==> src/rtl/l4_pkg.sv <==
// Shared definitions for the level-4 task handshake blocks and the S working memory.
package l4_pkg;

   // Task status as seen by both the controller FSM and the task responders.
   typedef enum logic [1:0] {
      IDLE  = 2'd0,
      WRITE = 2'd1,
      DONE  = 2'd2
   } task_state_t;

   // Geometry of the S working memory.
   localparam int S_DEPTH  = 256;
   localparam int S_ADDR_W = 8;
   localparam int S_DATA_W = 8;

endpackage

==> src/rtl/s_memory_init_task_up_counter.sv <==
// Up counter with synchronous clear and count enable; generates the S-memory write index.
module up_counter #(
   parameter int WIDTH = 9
) (
   input  logic             clock,
   input  logic             reset,
   input  logic             clear,
   input  logic             enable,
   output logic [WIDTH-1:0] count
);

   logic [WIDTH-1:0] count_q;
   logic [WIDTH-1:0] count_d;

   // Next count: clear wins over enable, otherwise hold.
   always_comb begin
      count_d = count_q;
      if (clear) begin
         count_d = '0;
      end else if (enable) begin
         count_d = count_q + WIDTH'(1);
      end
   end

   // Count register with asynchronous reset.
   always_ff @(posedge clock or posedge reset) begin
      if (reset) begin
         count_q <= '0;
      end else begin
         count_q <= count_d;
      end
   end

   assign count = count_q;

endmodule

==> src/rtl/s_memory_init_task.sv <==
// Task1 responder: on a start request fills S memory with S[i] = i, then acknowledges.
module s_memory_init_task
   import l4_pkg::*;
#(
   parameter int ADDR_WIDTH = S_ADDR_W,
   parameter int DATA_WIDTH = S_DATA_W,
   parameter int DEPTH      = S_DEPTH
) (
   input  logic                  clock,
   input  logic                  reset,
   input  logic                  startTask1,
   output logic                  stopTask1,
   output logic [ADDR_WIDTH-1:0] address,
   output logic [DATA_WIDTH-1:0] data,
   output logic                  wren,
   output logic                  busy
);

   // One extra bit so DEPTH = 2**ADDR_WIDTH reaches its last index without wrapping.
   localparam int             CNT_W = ADDR_WIDTH + 1;
   localparam logic [CNT_W-1:0] LAST = CNT_W'(DEPTH - 1);

   task_state_t           state_q, state_d;
   logic                  stop_q, stop_d;
   logic                  wren_q, wren_d;
   logic                  busy_q, busy_d;
   logic [ADDR_WIDTH-1:0] addr_q, addr_d;
   logic [DATA_WIDTH-1:0] data_q, data_d;
   logic [CNT_W-1:0]      count;
   logic                  cnt_clear;
   logic                  cnt_en;

   // Index restarts at 0 whenever no fill is in progress.
   assign cnt_clear = (state_q != WRITE);
   assign cnt_en    = (state_q == WRITE);

   up_counter #(
      .WIDTH (CNT_W)
   ) u_counter (
      .clock  (clock),
      .reset  (reset),
      .clear  (cnt_clear),
      .enable (cnt_en),
      .count  (count)
   );

   // Next-state and next-output logic; address/data hold outside WRITE.
   always_comb begin
      state_d = state_q;
      stop_d  = stop_q;
      wren_d  = 1'b0;
      busy_d  = 1'b0;
      addr_d  = addr_q;
      data_d  = data_q;
      case (state_q)
         IDLE: begin
            stop_d = 1'b0;
            if (startTask1) begin
               state_d = WRITE;
            end
         end
         WRITE: begin
            wren_d = 1'b1;
            busy_d = 1'b1;
            addr_d = ADDR_WIDTH'(count);
            data_d = DATA_WIDTH'(count);
            if (count == LAST) begin
               state_d = DONE;
            end
         end
         DONE: begin
            // The acknowledge is raised for at least one cycle before start is
            // re-examined, so a start already dropped mid-fill is still answered.
            if (stop_q && !startTask1) begin
               state_d = IDLE;
               stop_d  = 1'b0;
            end else begin
               stop_d  = 1'b1;
            end
         end
         default: begin
            state_d = IDLE;
            stop_d  = 1'b0;
         end
      endcase
   end

   // State and registered outputs; reset clears everything immediately.
   always_ff @(posedge clock or posedge reset) begin
      if (reset) begin
         state_q <= IDLE;
         stop_q  <= 1'b0;
         wren_q  <= 1'b0;
         busy_q  <= 1'b0;
         addr_q  <= '0;
         data_q  <= '0;
      end else begin
         state_q <= state_d;
         stop_q  <= stop_d;
         wren_q  <= wren_d;
         busy_q  <= busy_d;
         addr_q  <= addr_d;
         data_q  <= data_d;
      end
   end

   assign stopTask1 = stop_q;
   assign wren      = wren_q;
   assign busy      = busy_q;
   assign address   = addr_q;
   assign data      = data_q;

endmodule
==> config.mk <==
export PLATFORM = ihp-sg13g2
export DESIGN_NAME = s_memory_init_task
export DESIGN_NICKNAME = d
export VERILOG_FILES = /design/src/rtl/l4_pkg.sv /design/src/rtl/s_memory_init_task_up_counter.sv /design/src/rtl/s_memory_init_task.sv
export SDC_FILE = /design/constraint.sdc
export NUM_CORES = 1
export LEC_CHECK = 0
export BUFFER_PORTS_ARGS = -buffer_cell sg13g2_buf_2
export CAP_MARGIN = 20
export CORE_UTILIZATION = 33
export CTS_CLUSTER_SIZE = 8
export DETAILED_ROUTE_END_ITERATION = 10
export PLACE_DENSITY_LB_ADDON = 0.3
export SLEW_MARGIN = 10
export SYNTH_ARGS = -nofsm -noshare
export SYNTH_HDL_FRONTEND = slang
export SYNTH_SLANG_ARGS = --single-unit
==> constraint.sdc <==
create_clock -name clock -period 0.9 [get_ports clock]
set_input_delay 0.18 -clock clock [delete_from_list [all_inputs] [get_ports clock]]
set_output_delay 0.18 -clock clock [all_outputs]
set_load 0.01 [all_outputs]
==> impl_metrics.tcl <==
set metrics [dict create \
    ff2ff_setup_slack_ps 50 \
    pwr-share-clk_pct 15.1 \
    p_leak_uw 0.1859 \
    cp_data_arrival_time_ps 920 \
    endpoint_kind "flip-flop" \
    fin_area_mm2 0.001987 \
    taps 0 \
    layout-drive-gt1-share_pct 31.30 \
    period_share_pct 94.80 \
    cellPowerDensity_mw_per_mm2 1434 \
    period_needed_ps 853.2 \
    avgSynthCellArea_um2 19.77 \
    ys_seq_area_share_pct 61.23 \
    hold_path_depth 3 \
    grt_max_degree 9 \
    intPower_uw 2199 \
    setup_viol 0 \
    dp_hpwl_um 2007 \
    wirelength_um 2739 \
    die_h_um 106.4 \
    synth_warnings 1 \
    p_sw_share_pct 22.84 \
    diodes 0 \
    cts.sinks 21 \
    grt_pass1_wl_um 4320 \
    via_per_inst 5.687 \
    area_delta_synth_final_pct 18.25 \
    status "finished, final reports clean" \
    skew_ps 2.881 \
    ir_drop_v 0.01168 \
    die_x_um 106.4 \
    cp_num_buf_inv 2 \
    grt_overflow 0 \
    clkLatencyLatePin_ps 190 \
    maxSlewViolCount 0 \
    nNetsFinal 117 \
    crit_chain "nand4_1 > buf_4 > buf_2 > or3_1 > a21oi_2" \
    drt_iter0_markers 24 \
    cp_num_cells 5 \
    cts_hold_buf 0 \
    grt_use_total_pct 3.691 \
    synth_nets 88 \
    r2r-end "u_counter.count[5]$_DFF_PP0_" \
    wire_per_inst_um 23.82 \
    hold_viol 0 \
    relSlewSlack_pct 91.71 \
    layout_commonest_cell "buf_2" \
    pwr-share-comb_pct 23.1 \
    antenna_found_initial 0 \
    hp-class "input pin to flip-flop" \
    cts_tree "built" \
    dieArea_mm2 0.01131 \
    htree_levels 2 \
    holdWs_ps 183.2 \
    gp_congestion 0.4740 \
    clkTransAtPathRegs_ps 40 \
    cts_buffers 5 \
    synthCells 85 \
    initial_core_util_pct 34.76 \
    ant_nets 0 \
    io_pins 22 \
    cp_max_fo 5 \
    power_uw 2850 \
    r2r_cells 5 \
    cpMaxStageDelayCell "dfrbpq_1" \
    rows 18 \
    vias 654 \
    dpl_cell_area_mm2 0.001874 \
    rsz0062_at_grt "true" \
    drt_first_pass_iters 4 \
    cp.required_ps 970 \
    yosysUniqueCellTypes 25 \
    ys_ff_latch 21 \
    crit_type "flip-flop to flip-flop" \
    clockRootBuffer "buf_4" \
    tightest_slew_ps 207.8 \
    io_buffers 21 \
    syn_area_mm2 0.001680 \
    cp_top_family "simple AND/OR/NAND/NOR gates" \
    drv_cap 0 \
    core_mm2 0.004834 \
    clk_path_buf_depth 2 \
    fmax_mhz 1172 \
    startpoint_type "flip-flop" \
    drc 0 \
    cp_slowest_stage_delay_ps 190 \
    fin_tns_setup_ps 0 \
    drv_fanout 0 \
    min_to "state_q[0]$_DFFE_PP0P_" \
    seqPwrFrac_pct 61.9 \
    stdcell_count 115 \
    hold_path.startpoint "startTask1" \
    mostFrequentLayoutCells "25 x buf_2, 21 x dfrbpq_1, 8 x nor2_1" \
    dp_cells 105 \
    p_switching_uw 650.9 \
    r2r-start "u_counter.count[2]$_DFF_PP0_" \
    grt_pass1_vias 703 \
]
[cell usage after synthesis]
| cell type | instances | area, µm² |
|---|---|---|
| a21o_1 | 4 | 50.80 |
| a21oi_1 | 3 | 27.22 |
| and2_1 | 2 | 18.14 |
| and3_1 | 1 | 12.70 |
| buf_1 | 9 | 65.32 |
| buf_2 | 1 | 9.072 |
| buf_4 | 2 | 29.03 |
| dfrbpq_1 | 21 | 1029 |
| inv_1 | 4 | 21.77 |
| inv_2 | 1 | 7.258 |
| mux2_1 | 4 | 72.58 |
| mux2_2 | 1 | 19.96 |
| nand2_1 | 3 | 21.77 |
| nand2b_1 | 2 | 18.14 |
| nand3_1 | 1 | 9.072 |
| nand4_1 | 2 | 21.77 |
| nor2_1 | 8 | 58.06 |
| nor3_1 | 1 | 9.072 |
| nor3_2 | 1 | 16.33 |
| nor4_1 | 2 | 21.77 |
| o21ai_1 | 4 | 36.29 |
| or2_1 | 1 | 9.072 |
| or3_1 | 3 | 38.10 |
| xnor2_1 | 2 | 29.03 |
| xor2_1 | 2 | 29.03 |
[cell type report]
| class | instances | area, µm² |
|---|---|---|
| multi-input combinational | 47 | 524.4 |
| timing repair buffer | 34 | 315.7 |
| clock buffer | 5 | 72.58 |
| inverter | 5 | 29.03 |
| clock inverter | 3 | 16.33 |
| sequential | 21 | 1029 |
| fill | 309 | 2847 |
[power groups by stage]
stage,clock network (µW),registers (µW),logic (µW)
after floorplan,0,1800,353
after global placement,0,1770,646
after detailed placement,0,1780,654
after CTS,445,1770,659
after global routing,478,1790,728
final,430,1760,657
[what timing repair did]
item	4_1_cts	5_1_grt
setup buffers	0	2
hold endpoints to repair	0	0
resized for setup	0	3
endpoints found under the setup margin	0	5
[kinds of logic (layout without fill, tap and decap cells)]
family	Yosys count	in the layout	synth area share [%]
compound gates	11	11	6.803
xor+xnor	4	4	3.456
buf+inv	17	47	7.883
flops	21	21	61.23
mux	5	5	5.508
simple gates	27	27	15.12
[worst register-to-register path, stage by stage, from the launching register on]
cell and delay [ps]:
dfrbpq_1 190, nand4_1 120, buf_4 110, buf_2 90, or3_1 140, a21oi_2 70
[how the worst max path moves through the flow]
stage                                               to  slack, ps                    startpoint
after floorplan           u_counter.count[7]$_DFF_PP0_        100  u_counter.count[2]$_DFF_PP0_
after global placement    u_counter.count[5]$_DFF_PP0_         70  u_counter.count[3]$_DFF_PP0_
after detailed placement  u_counter.count[5]$_DFF_PP0_         30  u_counter.count[3]$_DFF_PP0_
after CTS                 u_counter.count[5]$_DFF_PP0_         10  u_counter.count[2]$_DFF_PP0_
after global routing            state_q[0]$_DFFE_PP0P_        -10  u_counter.count[2]$_DFF_PP0_
final                     u_counter.count[5]$_DFF_PP0_         50  u_counter.count[2]$_DFF_PP0_
[flip-flops by register name (all words and copies together) (netlist names)]
signal           flops
state_q              2
address              8
stopTask1            1
busy                 1
u_counter.count      9
[per-stage QoR]
| stage | setup WS, ps | util (%) |
|---|---|---|
| 2_1_floorplan | 96.37 | - |
| 3_3_place_gp | 73.76 | 38.78 |
| 5_1_grt | -11.84 | 41.10 |
| 3_5_place_dp | 26.69 | 38.78 |
| 4_1_cts | 11.18 | 40.62 |
| 6_report | 46.81 | 41.10 |
[per-layer routing]
layer,vias up,track usage (%),wire length (µm)
Metal1,352,-,-
Metal2,302,8.945,1452
Metal3,0,6.133,1286
Metal4,0,0,0
Metal5,-,0,0
Power figures use the tool's default switching activity.
